File: config.mk
export PLATFORM = asap7
export DESIGN_NAME = id_ex_stage
export DESIGN_NICKNAME = d
export VERILOG_FILES = /design/src/rtl/pipe_pkg.sv /design/src/rtl/fwd_mux.sv /design/src/rtl/id_ex_stage.sv
export SDC_FILE = /design/constraint.sdc
export NUM_CORES = 1
export LEC_CHECK = 0
export BUFFER_PORTS_ARGS = -buffer_cell BUFx2_ASAP7_75t_R
export CAP_MARGIN = 30
export CORE_MARGIN = 3
export CORE_UTILIZATION = 45
export CORNER = BC
export CTS_CLUSTER_DIAMETER = 25
export DETAILED_ROUTE_END_ITERATION = 7
export PLACE_DENSITY = 0.77
export SYNTH_ARGS = -nofsm -noshare
export SYNTH_HDL_FRONTEND = slang
export SYNTH_HIERARCHICAL = 1
export SYNTH_MINIMUM_KEEP_SIZE = 0
export SYNTH_SLANG_ARGS = --single-unit
export TNS_END_PERCENT = 5
File: constraint.sdc
# times in ps, capacitances in fF
create_clock -name cpu_clk -period 290 [get_ports cpu_clk]
set_clock_uncertainty 5 [all_clocks]
set_input_delay 43.5 -clock cpu_clk [delete_from_list [all_inputs] [get_ports cpu_clk]]
set_output_delay 43.5 -clock cpu_clk [all_outputs]
set_load 1 [all_outputs]
File: src/rtl/pipe_pkg.sv
// Shared pipeline definitions: default datapath/control widths and the
// operand-forwarding select encoding used by the ID/EX stage.
package pipe_pkg;

    localparam int XLEN   = 32;
    localparam int CTRL_W = 16;

    // Where a source operand came from, highest priority first.
    typedef enum logic [2:0] {
        FWD_ZERO,
        FWD_EX,
        FWD_MEM,
        FWD_WB,
        FWD_RF
    } fwd_sel_e;

endpackage

File: src/rtl/fwd_mux.sv
// Operand forwarding mux for one source register.
// Ports:
//   i_rs                      source register index
//   i_ex_fwd_en               EX holds a valid, writing, non-load instruction
//   i_ex_rd / i_ex_result     EX destination and combinational ALU result
//   i_mem_we/i_mem_rd/i_mem_data  MEM writeback candidate
//   i_wb_we/i_wb_rd/i_wb_data     register-file write port
//   i_rf_data                 register-file read data for i_rs
//   o_sel                     chosen source
//   o_val                     forwarded operand value
module fwd_mux
    import pipe_pkg::*;
#(
    parameter int W = XLEN
) (
    input  logic [4:0]   i_rs,
    input  logic         i_ex_fwd_en,
    input  logic [4:0]   i_ex_rd,
    input  logic [W-1:0] i_ex_result,
    input  logic         i_mem_we,
    input  logic [4:0]   i_mem_rd,
    input  logic [W-1:0] i_mem_data,
    input  logic         i_wb_we,
    input  logic [4:0]   i_wb_rd,
    input  logic [W-1:0] i_wb_data,
    input  logic [W-1:0] i_rf_data,
    output fwd_sel_e     o_sel,
    output logic [W-1:0] o_val
);

    always_comb begin
        o_sel = FWD_RF;
        if (i_rs == 5'd0)
            o_sel = FWD_ZERO;
        else if (i_ex_fwd_en && (i_ex_rd == i_rs))
            o_sel = FWD_EX;
        else if (i_mem_we && (i_mem_rd == i_rs))
            o_sel = FWD_MEM;
        else if (i_wb_we && (i_wb_rd == i_rs))
            o_sel = FWD_WB;
    end

    always_comb begin
        o_val = i_rf_data;
        case (o_sel)
            FWD_ZERO: o_val = '0;
            FWD_EX:   o_val = i_ex_result;
            FWD_MEM:  o_val = i_mem_data;
            FWD_WB:   o_val = i_wb_data;
            default:  o_val = i_rf_data;
        endcase
    end

endmodule

File: src/rtl/id_ex_stage.sv
// ID/EX operand-capture stage: forwards in-flight results into the source
// operands, detects load-use hazards (one bubble + IF/ID stall), honours
// flush and downstream stall, and keeps saturating tracer counters.
// Ports:
//   cpu_clk, cpu_rst          clock, synchronous active-high reset
//   id_*                      decoded instruction and register-file read data
//   ex_result                 combinational result of the instruction in EX
//   mem_*, wb_*               MEM / WB writeback candidates
//   flush, ex_stall           kill incoming instruction / hold ID/EX
//   ex_*                      registered ID/EX pipeline register
//   id_stall                  combinational hold request for IF/ID and PC
//   load_use_cnt, stall_cnt   saturating tracer counters
module id_ex_stage #(
    parameter int XLEN   = pipe_pkg::XLEN,
    parameter int CTRL_W = pipe_pkg::CTRL_W,
    parameter int CNT_W  = 32
) (
    input  logic              cpu_clk,
    input  logic              cpu_rst,
    input  logic              id_valid,
    input  logic              id_reg_we,
    input  logic              id_is_load,
    input  logic              id_use_rs1,
    input  logic              id_use_rs2,
    input  logic [4:0]        id_rs1,
    input  logic [4:0]        id_rs2,
    input  logic [4:0]        id_rd,
    input  logic [XLEN-1:0]   id_pc,
    input  logic [XLEN-1:0]   id_imm,
    input  logic [CTRL_W-1:0] id_ctrl,
    input  logic [XLEN-1:0]   data_R1,
    input  logic [XLEN-1:0]   data_R2,
    input  logic [XLEN-1:0]   ex_result,
    input  logic              mem_reg_we,
    input  logic [4:0]        mem_rd,
    input  logic [XLEN-1:0]   mem_data,
    input  logic              wb_reg_we,
    input  logic [4:0]        wb_rd,
    input  logic [XLEN-1:0]   wb_data,
    input  logic              flush,
    input  logic              ex_stall,
    output logic              ex_valid,
    output logic              ex_reg_we,
    output logic              ex_is_load,
    output logic [XLEN-1:0]   ex_pc,
    output logic [XLEN-1:0]   ex_imm,
    output logic [XLEN-1:0]   ex_rs1_val,
    output logic [XLEN-1:0]   ex_rs2_val,
    output logic [4:0]        ex_rd,
    output logic [CTRL_W-1:0] ex_ctrl,
    output logic              id_stall,
    output logic [CNT_W-1:0]  load_use_cnt,
    output logic [CNT_W-1:0]  stall_cnt
);

    import pipe_pkg::*;

    logic              r_valid;
    logic              r_reg_we;
    logic              r_is_load;
    logic [XLEN-1:0]   r_pc;
    logic [XLEN-1:0]   r_imm;
    logic [XLEN-1:0]   r_rs1_val;
    logic [XLEN-1:0]   r_rs2_val;
    logic [4:0]        r_rd;
    logic [CTRL_W-1:0] r_ctrl;
    logic [CNT_W-1:0]  r_load_use_cnt;
    logic [CNT_W-1:0]  r_stall_cnt;

    logic              w_ex_fwd_en;
    logic              w_load_use;
    logic              w_id_stall;
    fwd_sel_e          w_rs1_sel;
    fwd_sel_e          w_rs2_sel;
    logic [XLEN-1:0]   w_rs1_mux;
    logic [XLEN-1:0]   w_rs2_mux;
    logic [XLEN-1:0]   w_rs1_val;
    logic [XLEN-1:0]   w_rs2_val;

    // A load in EX has no data yet, so it is never an EX forwarding source.
    assign w_ex_fwd_en = r_valid & r_reg_we & ~r_is_load;

    fwd_mux #(.W(XLEN)) u_fwd_rs1 (
        .i_rs        (id_rs1),
        .i_ex_fwd_en (w_ex_fwd_en),
        .i_ex_rd     (r_rd),
        .i_ex_result (ex_result),
        .i_mem_we    (mem_reg_we),
        .i_mem_rd    (mem_rd),
        .i_mem_data  (mem_data),
        .i_wb_we     (wb_reg_we),
        .i_wb_rd     (wb_rd),
        .i_wb_data   (wb_data),
        .i_rf_data   (data_R1),
        .o_sel       (w_rs1_sel),
        .o_val       (w_rs1_mux)
    );

    fwd_mux #(.W(XLEN)) u_fwd_rs2 (
        .i_rs        (id_rs2),
        .i_ex_fwd_en (w_ex_fwd_en),
        .i_ex_rd     (r_rd),
        .i_ex_result (ex_result),
        .i_mem_we    (mem_reg_we),
        .i_mem_rd    (mem_rd),
        .i_mem_data  (mem_data),
        .i_wb_we     (wb_reg_we),
        .i_wb_rd     (wb_rd),
        .i_wb_data   (wb_data),
        .i_rf_data   (data_R2),
        .o_sel       (w_rs2_sel),
        .o_val       (w_rs2_mux)
    );

    // x0 is hardwired: gate on the select so a zero source never depends on
    // the value mux.
    assign w_rs1_val = (w_rs1_sel == FWD_ZERO) ? '0 : w_rs1_mux;
    assign w_rs2_val = (w_rs2_sel == FWD_ZERO) ? '0 : w_rs2_mux;

    assign w_load_use = id_valid & r_valid & r_is_load & r_reg_we & (r_rd != 5'd0)
                      & ((id_use_rs1 & (id_rs1 == r_rd)) | (id_use_rs2 & (id_rs2 == r_rd)));

    // Flush discards the incoming instruction, so there is nothing to hold.
    assign w_id_stall = ~flush & (ex_stall | w_load_use);

    always_ff @(posedge cpu_clk) begin
        if (cpu_rst) begin
            r_valid        <= 1'b0;
            r_reg_we       <= 1'b0;
            r_is_load      <= 1'b0;
            r_pc           <= '0;
            r_imm          <= '0;
            r_rs1_val      <= '0;
            r_rs2_val      <= '0;
            r_rd           <= '0;
            r_ctrl         <= '0;
            r_load_use_cnt <= '0;
            r_stall_cnt    <= '0;
        end else begin
            if (w_id_stall && (r_stall_cnt != '1))
                r_stall_cnt <= r_stall_cnt + CNT_W'(1);

            if (flush) begin
                r_valid   <= 1'b0;
                r_reg_we  <= 1'b0;
                r_is_load <= 1'b0;
            end else if (!ex_stall) begin
                if (w_load_use) begin
                    r_valid   <= 1'b0;
                    r_reg_we  <= 1'b0;
                    r_is_load <= 1'b0;
                    if (r_load_use_cnt != '1)
                        r_load_use_cnt <= r_load_use_cnt + CNT_W'(1);
                end else begin
                    r_valid   <= id_valid;
                    r_reg_we  <= id_reg_we & id_valid;
                    r_is_load <= id_is_load & id_valid;
                    r_pc      <= id_pc;
                    r_imm     <= id_imm;
                    r_rs1_val <= w_rs1_val;
                    r_rs2_val <= w_rs2_val;
                    r_rd      <= id_rd;
                    r_ctrl    <= id_ctrl;
                end
            end
        end
    end

    assign ex_valid     = r_valid;
    assign ex_reg_we    = r_reg_we;
    assign ex_is_load   = r_is_load;
    assign ex_pc        = r_pc;
    assign ex_imm       = r_imm;
    assign ex_rs1_val   = r_rs1_val;
    assign ex_rs2_val   = r_rs2_val;
    assign ex_rd        = r_rd;
    assign ex_ctrl      = r_ctrl;
    assign id_stall     = w_id_stall;
    assign load_use_cnt = r_load_use_cnt;
    assign stall_cnt    = r_stall_cnt;

endmodule

; Yosys cells after proc, flatten, opt, wreduce, memory -nomap -nowiden
; Index checks and enable logic that the tools add are counted.
[classes]
n_addsub = 2
eq_ne = 16
n_mux = 15
bitwise_logic = 18
n_reduce_logical = 15
[op_table]
columns = op, count
row1 = $pmux 32 s3, 2
row2 = $add 32x1->32 const B, 2
row3 = $mux 32, 2
row4 = $ne 32x32->1 const B, 2
row5 = $eq 5x5->1, 8
row6 = $mux 3, 8
row7 = $and 1x1->1, 12
row8 = $eq 3x2->1 const B, 4
row9 = $logic_not 5->1, 2
row10 = $logic_and 1x1->1, 7
row11 = $eq 3x1->1 const B, 2
row12 = $logic_not 3->1, 2
row13 = $reduce_bool 5->1, 1
row14 = $not 1->1, 4
row15 = $reduce_and 4->1, 1
row16 = $mux 1, 3
row17 = $reduce_and 3->1, 1
row18 = $or 1x1->1, 2
row19 = $reduce_or 2->1, 1
[totals]
reg_bits = 216
in_bits = 276
output_inout_bits = 217
word_cells = 77

; Longest topological paths before layout
; Gate-level depths: netlist of run 1.
[depth]
word_depth = 9
ltp_mapped = 12
mapped_depth_nobuf = 9

; Modules after synthesis
; The synthesis of run 1 kept the hierarchy.
[modules_own_cells]
columns = module, n_inst, cells_each, area_per_inst_um2, seq_area_each_um2
row1 = id_ex_stage, 1, 1184, 145.727, 62.986
row2 = fwd_mux, 2, 192, 22.278, 0.000

; Worst setup path after synthesis of run 1
; No wires, ideal clock.
[synth_path]
kind = register to register
from = register r_rd[1], in the netlist ex_rd[1]
to = register r_rs1_val[10], in the netlist ex_rs1_val[10]
setup_time_ps = 7.8
t_arrival_ps = 262.7
required_time_ps = 277.2
path_slack_ps = 14.4
path_stages_with_launch = 12
n_path_buf = 2
synth_period_minus_slack_ps = 275.6
path_cell_list = DFFHQNx1 -> INVx1 -> XNOR2x2 -> AND4x1 -> AOI21x1 -> BUFx2 -> AND2x2 -> OR3x1 -> AND2x2 -> BUFx2 -> AND3x1 -> AO21x1
[synth_between]
elab_chain_len = 7
word_cells_on_any_way = 20
cone_classes = eq/ne: 6 / mux: 4 / bitwise: 6 / reduce/logical: 4
[synth_lines]
columns = element, line_no
row1 = "start, declared", id_ex_stage.sv:65  ; logic [4:0] r_rd;
row2 = "start signal, assigned", id_ex_stage.sv:162  ; r_rd <= id_rd;
row3 = $eq 5x5->1 (*), fwd_mux.sv:35  ; else if (i_ex_fwd_en && (i_ex_rd == i_rs))
row4 = $logic_and 1x1->1 (*), fwd_mux.sv:35
row5 = $mux 3 (*), fwd_mux.sv:35
row6 = $mux 3 (*), fwd_mux.sv:33  ; if (i_rs == 5'd0)
row7 = via w_rs1_sel[1], id_ex_stage.sv:73  ; fwd_sel_e w_rs1_sel;
row8 = $eq 3x2->1 / $eq 3x1->1 (equally long branches), fwd_mux.sv:45  ; case (o_sel)
row9 = $pmux 32 s3, fwd_mux.sv:45
row10 = $mux 32 (*), id_ex_stage.sv:117  ; assign w_rs1_val = (w_rs1_sel == FWD_ZERO) ? '0 : w_rs1_mux;
row11 = "end signal, assigned", id_ex_stage.sv:160  ; r_rs1_val <= w_rs1_val;
row12 = "end, declared", id_ex_stage.sv:63  ; logic [XLEN-1:0] r_rs1_val;
; Mark *: on every way through the listed nets, which the timed path passes. The rest lies on a longest branch.
; A chain may end at the register's enable or synchronous reset.

; Final worst setup path of run 1
[layout_path]
from = register r_rd[4], in the netlist ex_rd[4]
to = output id_stall
[layout_between]
elab_chain_len = 6
word_cells_on_any_way = 10
cone_classes = eq/ne: 2 / bitwise: 7 / reduce/logical: 1
[layout_lines]
columns = element, line_no
row1 = $eq 5x5->1, id_ex_stage.sv:121  ; & ((id_use_rs1 & (id_rs1 == r_rd)) | (id_use_rs2 & (id_rs2 == r_rd)));
row2 = $and 1x1->1, id_ex_stage.sv:121
row3 = $or 1x1->1, id_ex_stage.sv:121
row4 = $and 1x1->1 (*), id_ex_stage.sv:121
row5 = $or 1x1->1 (*), id_ex_stage.sv:124  ; assign w_id_stall = ~flush & (ex_stall | w_load_use);
row6 = $and 1x1->1 (*), id_ex_stage.sv:124
row7 = "end, declared", id_ex_stage.sv:51  ; output logic id_stall,
; Mark *: on every way between the ends. The rest lies on a longest branch, timed or not.

==> summary.txt, run 1 <==
Power and ir drop
  – Tot Pwr: 0.00290 W
  – Clock power frac: 0.360
  – PwrDens: 12000 mW/mm^2
  – Combinational share of power: 0.221
  – Sw frac: 0.257
  – Net Switching: 0.000743 W
  – Sequential Power Share: 0.419
  – Peak supply drop: 0.00516 V
  – P_int: 0.00215 W
  – Static Leak: 154 nW

STA
  – Crit path time final: 292 ps
  – Unrepaired setup endpoints after global routing: yes
  – Fin crit share: 1.01
  – Slew HR: -0.0962
  – WHS: 4.15 ps
  – Slew Limit Fails: 36
  – Final worst slack: -2.38 ps
  – # setup viols final: 8
  – Max Fclk: 3420 MHz
  – Hold Vio Cnt, Final: 0
  – Tightest Pin Transition: 351 ps

Setup path
  – Reg2Reg Depth: 9
  – R2R Path End: ex_rs2_val[19]
  – Critical Path AT: 244 ps
  – Crit-path max FO: 3
  – Required time of the critical path: 242 ps
  – Crit. End Element: output pin
  – Worst Setup SP: ex_rd[4]
  – CP Class: register to output pin
  – Worst r2r src: ex_rd[0]
  – Worst R2R Setup Slack: -1 ps
  – CP startpoint kind: register

Synthesis
  – #FFs+latches synth: 216
  – Synth area leader: DFFHQNx1
  – Synth top area share: 0.331
  – Primary FF master, synth: DFFHQNx1
  – Asr flop ratio synth: 0
  – Post-synthesis sequential area ratio: 0.331
  – Post-Syn Area per Cell: 0.121 sq um
  – Cell area after synthesis: 190 sq um
  – Synth warn: 34
  – Synth area leaders: DFFHQNx1 33%, AO21x1 6.9%, OA211x2 6.6%
  – Synth Instances: 1568
  – Yosys cell types: 43
  – Syn Nets: 1844

Placed design
  – Post-DP HPWL: 5610 microns
  – Area post-placement: 225 sq um
  – Placed insts: 2133
  – Routability cong.: 0.599
  – Port Buffers: 492

Min path
  – Hold path start: id_rd[4]
  – Hold EP: ex_rd[4]
  – HP Class: input pin to register
  – Hold Path Depth: 3

Floorplanning
  – # rows: 75
  – Die Ht: 26.6 microns
  – Core Region: 416 sq um
  – Die area: 706 sq um
  – Io pins: 493
  – DIE WIDTH: 26.6 microns
  – Initial core utilization: 0.458

Detailed routing
  – DRC Markers: 0
  – Vias after detailed routing: 18200
  – Drt first-iter violations: 435
  – TritonRoute pass-1 iters: 4
  – Routed wire length per instance: 3.19 microns
  – Vias per inst: 7.94
  – Final wirelength: 7330 microns
  – ANT nets after route: 0

Clock tree
  – Htree depth: 1
  – Worst-skew pair later-pin latency: 75 ps
  – CTS tree: built
  – CTS sink count: 216
  – Clk root buf: BUFx4
  – Clock-pin slew on the worst setup and hold paths: 12 ps
  – Maximum clock path buffer count: 3
  – CTS Buf Count: 27

Finish
  – Share of layout cells above drive strength 1: 0.533
  – Commonest cells after routing, fill and taps aside: 605 x BUFx2, 227 x INVx1, 216 x DFFHQNx1
  – Ant. Diodes: 0
  – Commonest non-fill, non-tap cell in the layout: BUFx2
  – Synth-to-Final Area Change: 26.8%
  – Post-route insts no fill: 2296
  – Fillers: 2084
  – Fin area: 241 sq um
  – Final net count: 2406

Global route
  – First-pass GRT wire length: 10300 microns
  – Largest net degree at the start of global routing: 92
  – Grt ovf: 0
  – Vias in the first global route: 16600
  – Gr usage total: 0.117

Outcome
  – Failing checks: max-slew violations, negative setup slack
  – Outcome: complete, but fails checks

Flow run
  – Max cap viols: 0
power groups by stage:
stage / clock (W) / sequential, W / combinational, W
global route: 0.00108 / 0.00122 / 0.000662
finish: 0.00104 / 0.00121 / 0.000640
global placement: 0 / 0.00125 / 0.000592
CTS: 0.00105 / 0.00121 / 0.000635
floorplan: 0 / 0.00124 / 0.000395
detailed placement: 0 / 0.00125 / 0.000596
critical path: stages, from the launching register on:
cell and delay [ps]:
DFFHQNx1 45, XOR2x2 28, AND4x1 26, AO32x2 24, AO21x2 17, AND2x2 15
BUFx3 13
cell type report:
cell class,instances,area [sq um],share of cell area
clock inverter,1,0.0729,0.000302
inverter,228,9.99,0.0414
clock buffer,44,7.10,0.0294
tap,150,4.37,0.0181
multi-input combinational,986,106,0.438
timing repair buffer,671,51.0,0.212
sequential,216,63.0,0.261
per-stage QoR:
step / util / setup TNS, ps / setup slack [ps]
final: 0.581 / -7.62 / -2.38
after floorplan: - / 0 / 14.4
after global placement: 0.542 / 0 / 15.0
after global routing: 0.581 / -14.1 / -12.2
after CTS: 0.580 / -9.17 / -9.17
after detailed placement: 0.542 / 0 / 12.5
flip-flops by register name, summed over array words and instances, names as in the netlist:
register,flops
ex_imm,32
ex_pc,32
ex_rs1_val,32
ex_rs2_val,32
load_use_cnt,32
stall_cnt,32
ex_ctrl,16
ex_rd,5
ex_is_load,1
ex_reg_we,1
ex_valid,1
synthesized netlist by cell type (all sizes together), types with 20 or more instances:
library cell / n
AND4: 75
DFFHQN: 216
OR2: 97
OA21: 83
XNOR2: 20
AND3: 94
AND2: 21
NOR2: 91
OR3: 31
OA211: 107
BUF: 138
OR4: 40
AO21: 151
AO222: 64
XOR2: 20
INV: 228
kinds of logic after synthesis:
family | after synthesis | synth area share
and+or+nand+nor | 491 | 0.245
AOI/OAI and AO/OA | 455 | 0.276
buffers and inverters | 366 | 0.114
xor gates and xnor gates | 40 | 0.0340
DFF | 216 | 0.331
worst max-delay path by stage:
stage          cells after the start  slack [ps]        endpoint
2_1_floorplan                     11          14  ex_rs1_val[10]
3_3_place_gp                      11          15  ex_rs2_val[16]
3_5_place_dp                      11          13  ex_rs2_val[13]
4_1_cts                            6          -9        id_stall
5_1_grt                            6         -12        id_stall
6_report                           6          -2        id_stall
per-layer routing:
metal  up-vias  wire [microns]  track usage
M4         391            1230       0.0695
M6           0               0            0
M7           -               0            0
M1        6693               -            -
M2        9452            2190        0.225
M3        1694            3100        0.212
M5           0             814       0.0737
timing repair:
| item | 4_1_cts | 5_1_grt |
|---|---|---|
| gates cloned | 0 | 0 |
| setup endpoints to repair | 1 | 11 |
| resized for setup | 3 | 0 |
| hold buffers | 109 | 2 |
| endpoints found under the hold margin | 117 | 3 |
| pin swaps | 3 | 2 |
| setup buffers | 6 | 2 |
No activity file was read; power rests on OpenSTA's default activity.
==> run 2: changes to the inputs <==
--- a/config.mk
+++ b/config.mk
@@ -12,10 +12,9 @@
 export CORNER = BC
 export CTS_CLUSTER_DIAMETER = 25
 export DETAILED_ROUTE_END_ITERATION = 7
-export PLACE_DENSITY = 0.77
+export PLACE_DENSITY = 0.78
+export RECOVER_POWER = 50
 export SYNTH_ARGS = -nofsm -noshare
 export SYNTH_HDL_FRONTEND = slang
-export SYNTH_HIERARCHICAL = 1
-export SYNTH_MINIMUM_KEEP_SIZE = 0
 export SYNTH_SLANG_ARGS = --single-unit
 export TNS_END_PERCENT = 5
==> summary.txt, run 2 <==
Floorplanning
  – Die Ht: 25.3 microns (-4.8%)
  – Core Region: 363 sq um (-13%)
  – Io pins: 493 (unchanged)
  – Die area: 640 sq um (-9.3%)
  – Initial core utilization: 0.461 (+0.00347)
  – DIE WIDTH: 25.3 microns (-4.8%)
  – # rows: 70 (-6.7%)

Clock tree
  – Htree depth: 1 (unchanged)
  – Clk root buf: BUFx4
  – CTS Buf Count: 26 (-3.7%)
  – Clock-pin slew on the worst setup and hold paths: 13 ps (+2 ps)
  – Worst-skew pair later-pin latency: 75 ps (about the same)
  – Maximum clock path buffer count: 3 (unchanged)
  – CTS sink count: 216 (unchanged)
  – CTS tree: built

Placed design
  – Post-DP HPWL: 5260 microns (-6.3%)
  – Routability cong.: 0.640 (+6.9%)
  – Pre-CTS worst setup slack: 15.3 ps (+2.76 ps)
  – Port Buffers: 492 (unchanged)

Synthesis
  – Cell area after synthesis: 168 sq um (-12%)
  – Syn Nets: 1609 (-13%)
  – Synth cell count leaders: 243 x INVx1, 216 x DFFHQNx1, 102 x AO32x1
  – Asr flop ratio synth: 0 (unchanged)
  – Post-synthesis sequential area ratio: 0.376 (+0.0447)
  – Synth area leader: DFFHQNx1
  – Synth area leaders: DFFHQNx1 38%, AO32x1 7.1%, OA211x2 6.8%
  – Primary FF master, synth: DFFHQNx1
  – #FFs+latches synth: 216 (unchanged)
  – Yosys cell types: 37 (-14%)
  – Synth Instances: 1333 (-15%)
  – Synth top area share: 0.376 (+0.0447)
  – Synth warn: 1 (-97%)
  – Most frequent cell after synthesis: INVx1
  – Post-Syn Area per Cell: 0.126 sq um (+3.6%)

Min path
  – HP Class: input pin to register

Setup path
  – Critical Path AT: 243 ps (about the same)
  – CP startpoint kind: register
  – Crit-path max FO: 5 (+2)
  – CP Class: register to output pin
  – Crit. End Element: output pin
  – Required time of the critical path: 242 ps (about the same)

Outcome
  – Outcome: complete, but fails checks
  – Failing checks: negative setup slack

Global route
  – First-pass GRT wire length: 9810 microns (-4.6%)
  – Vias in the first global route: 15900 (-4.1%)
  – Largest net degree at the start of global routing: 71 (-23%)
  – Gr usage total: 0.122 (+0.00522)
  – Grt ovf: 0 (unchanged)

Power and ir drop
  – PwrDens: 12600 mW/mm^2 (+5.4%)
  – Static Leak: 147 nW (-4.9%)
  – Peak supply drop: 0.00481 V (-6.9%)

Finish
  – Share of layout cells above drive strength 1: 0.554 (+0.0210)
  – Utilization after layout: 0.635 (+0.0540)
  – Fillers: 1669 (-20%)
  – Final net count: 2308 (-4.1%)
  – Commonest non-fill, non-tap cell in the layout: BUFx2
  – Commonest cells after routing, fill and taps aside: 725 x BUFx2, 242 x INVx1, 214 x DFFHQNx1
  – Ant. Diodes: 0 (unchanged)
  – Synth-to-Final Area Change: 37.5%

Detailed routing
  – Routed wire length per instance: 3.16 microns (-0.87%)
  – Vias per inst: 7.89 (-0.67%)
  – ANT nets after route: 0 (unchanged)
  – Drt first-iter violations: 713 (+64%)
  – Vias after detailed routing: 17300 (-5.2%)
  – Final wirelength: 6930 microns (-5.4%)
  – TritonRoute pass-1 iters: 7 (+3)
  – DRC Markers: 0 (unchanged)

STA
  – Max Fclk: 3430 MHz (+0.16%)
  – Hold Vio Cnt, Final: 0 (unchanged)
  – Tightest Pin Transition: 112 ps (-239 ps)
  – # setup viols final: 2 (-6)
  – Final worst slack: -1.90 ps (+0.480 ps)
  – Crit path time final: 292 ps (-0.480 ps)
  – Slew Limit Fails: 0 (-100%)
  – Slew HR: 0.650 (+0.746)
  – Fin crit share: 1.01 (-0.00165)
  – Unrepaired setup endpoints after global routing: yes

Flow run
  – Max cap viols: 0 (unchanged)
[run 2: changes by cell type after synthesis, moves of 11 or more]
cell / delta
AND3x1: -61
AND4x1: -57
AND5x1: +18
AO21x1: -116
AO221x1: +61
AO222x2: -60
AO32x1: +94
AOI211x1: -11
BUFx6f: -19
INVx1: +15
NOR2x1: -58
OA21x2: -37
OR3x1: +15
[run 2: power by group]
part,switching (W),leakage [nW],internal (W),total (W)
clock,0.000436,7.34,0.000742,0.00118
sequential,0.0000171,35.3,0.00119,0.00120
combinational,0.000234,104,0.000301,0.000535
[run 2: area by class of cell]
| type | instances | area [sq um] | share of cell area |
|---|---|---|---|
| inverters | 244 | 10.7 | 0.0466 |
| repair buffers | 778 | 58.5 | 0.254 |
| clock buffers | 48 | 8.30 | 0.0360 |
| multi-input cells | 766 | 86.0 | 0.373 |
| well taps | 140 | 4.08 | 0.0177 |
| flip-flops and latches | 216 | 63.0 | 0.273 |
[run 2: metrics by stage]
stage,total power [W],instance area [sq um],hold WS (ps),cells,setup TNS [ps]
after floorplan,0.00149,168,32.2,1333,0
after global placement,0.00168,205,33.2,1907,0
after detailed placement,0.00168,205,34.0,1907,0
after CTS,0.00291,230,0.463,2191,-6.01
after global routing,0.00298,231,1.66,2192,-36.2
final,0.00292,231,7.05,2192,-2.69
[run 2: per-layer routing]
| metal | share of wire | global-route usage | wire length (microns) |
|---|---|---|---|
| M2 | 0.27 | 0.223 | 1890 |
| M3 | 0.43 | 0.232 | 3000 |
| M4 | 0.21 | 0.0971 | 1480 |
| M5 | 0.080 | 0.0508 | 556 |
| M6 | 0.00058 | 0 | 4 |
| M7 | 0 | 0 | 0 |
[run 2: cell families after synthesis]
group | share of synthesized area
AO/OA/AOI/OAI | 0.297
XOR/XNOR | 0.0258
buffers and inverters | 0.112
flip-flops | 0.376
AND/OR/NAND/NOR | 0.190
[run 2: worst max-delay path, stage by stage, from the launching register on]
cell	delay (ps)
DFFHQNx2	49
AND5x1	24
OR5x1	35
OR2x2	18
OA22x2	22
INVx4	7
BUFx6f	12
[run 2: worst paths after layout]
path                               startpoint        endpoint  slack, ps  cells after the start
worst max register to register       ex_rd[2]   ex_rs2_val[1]       -0.8                      8
worst min-delay path              wb_data[20]  ex_rs2_val[20]          7                      4
worst min register to register  stall_cnt[31]   stall_cnt[31]         35                      1
worst max-delay path                 ex_rd[0]        id_stall         -2                      6
[run 2: what timing repair did]
item	CTS	global route
endpoints found under the hold margin	150	1
setup buffers	6	0
gates resized for setup	6	0
pin swaps	4	2
hold buffers	231	1
endpoints found under the setup margin	1	14
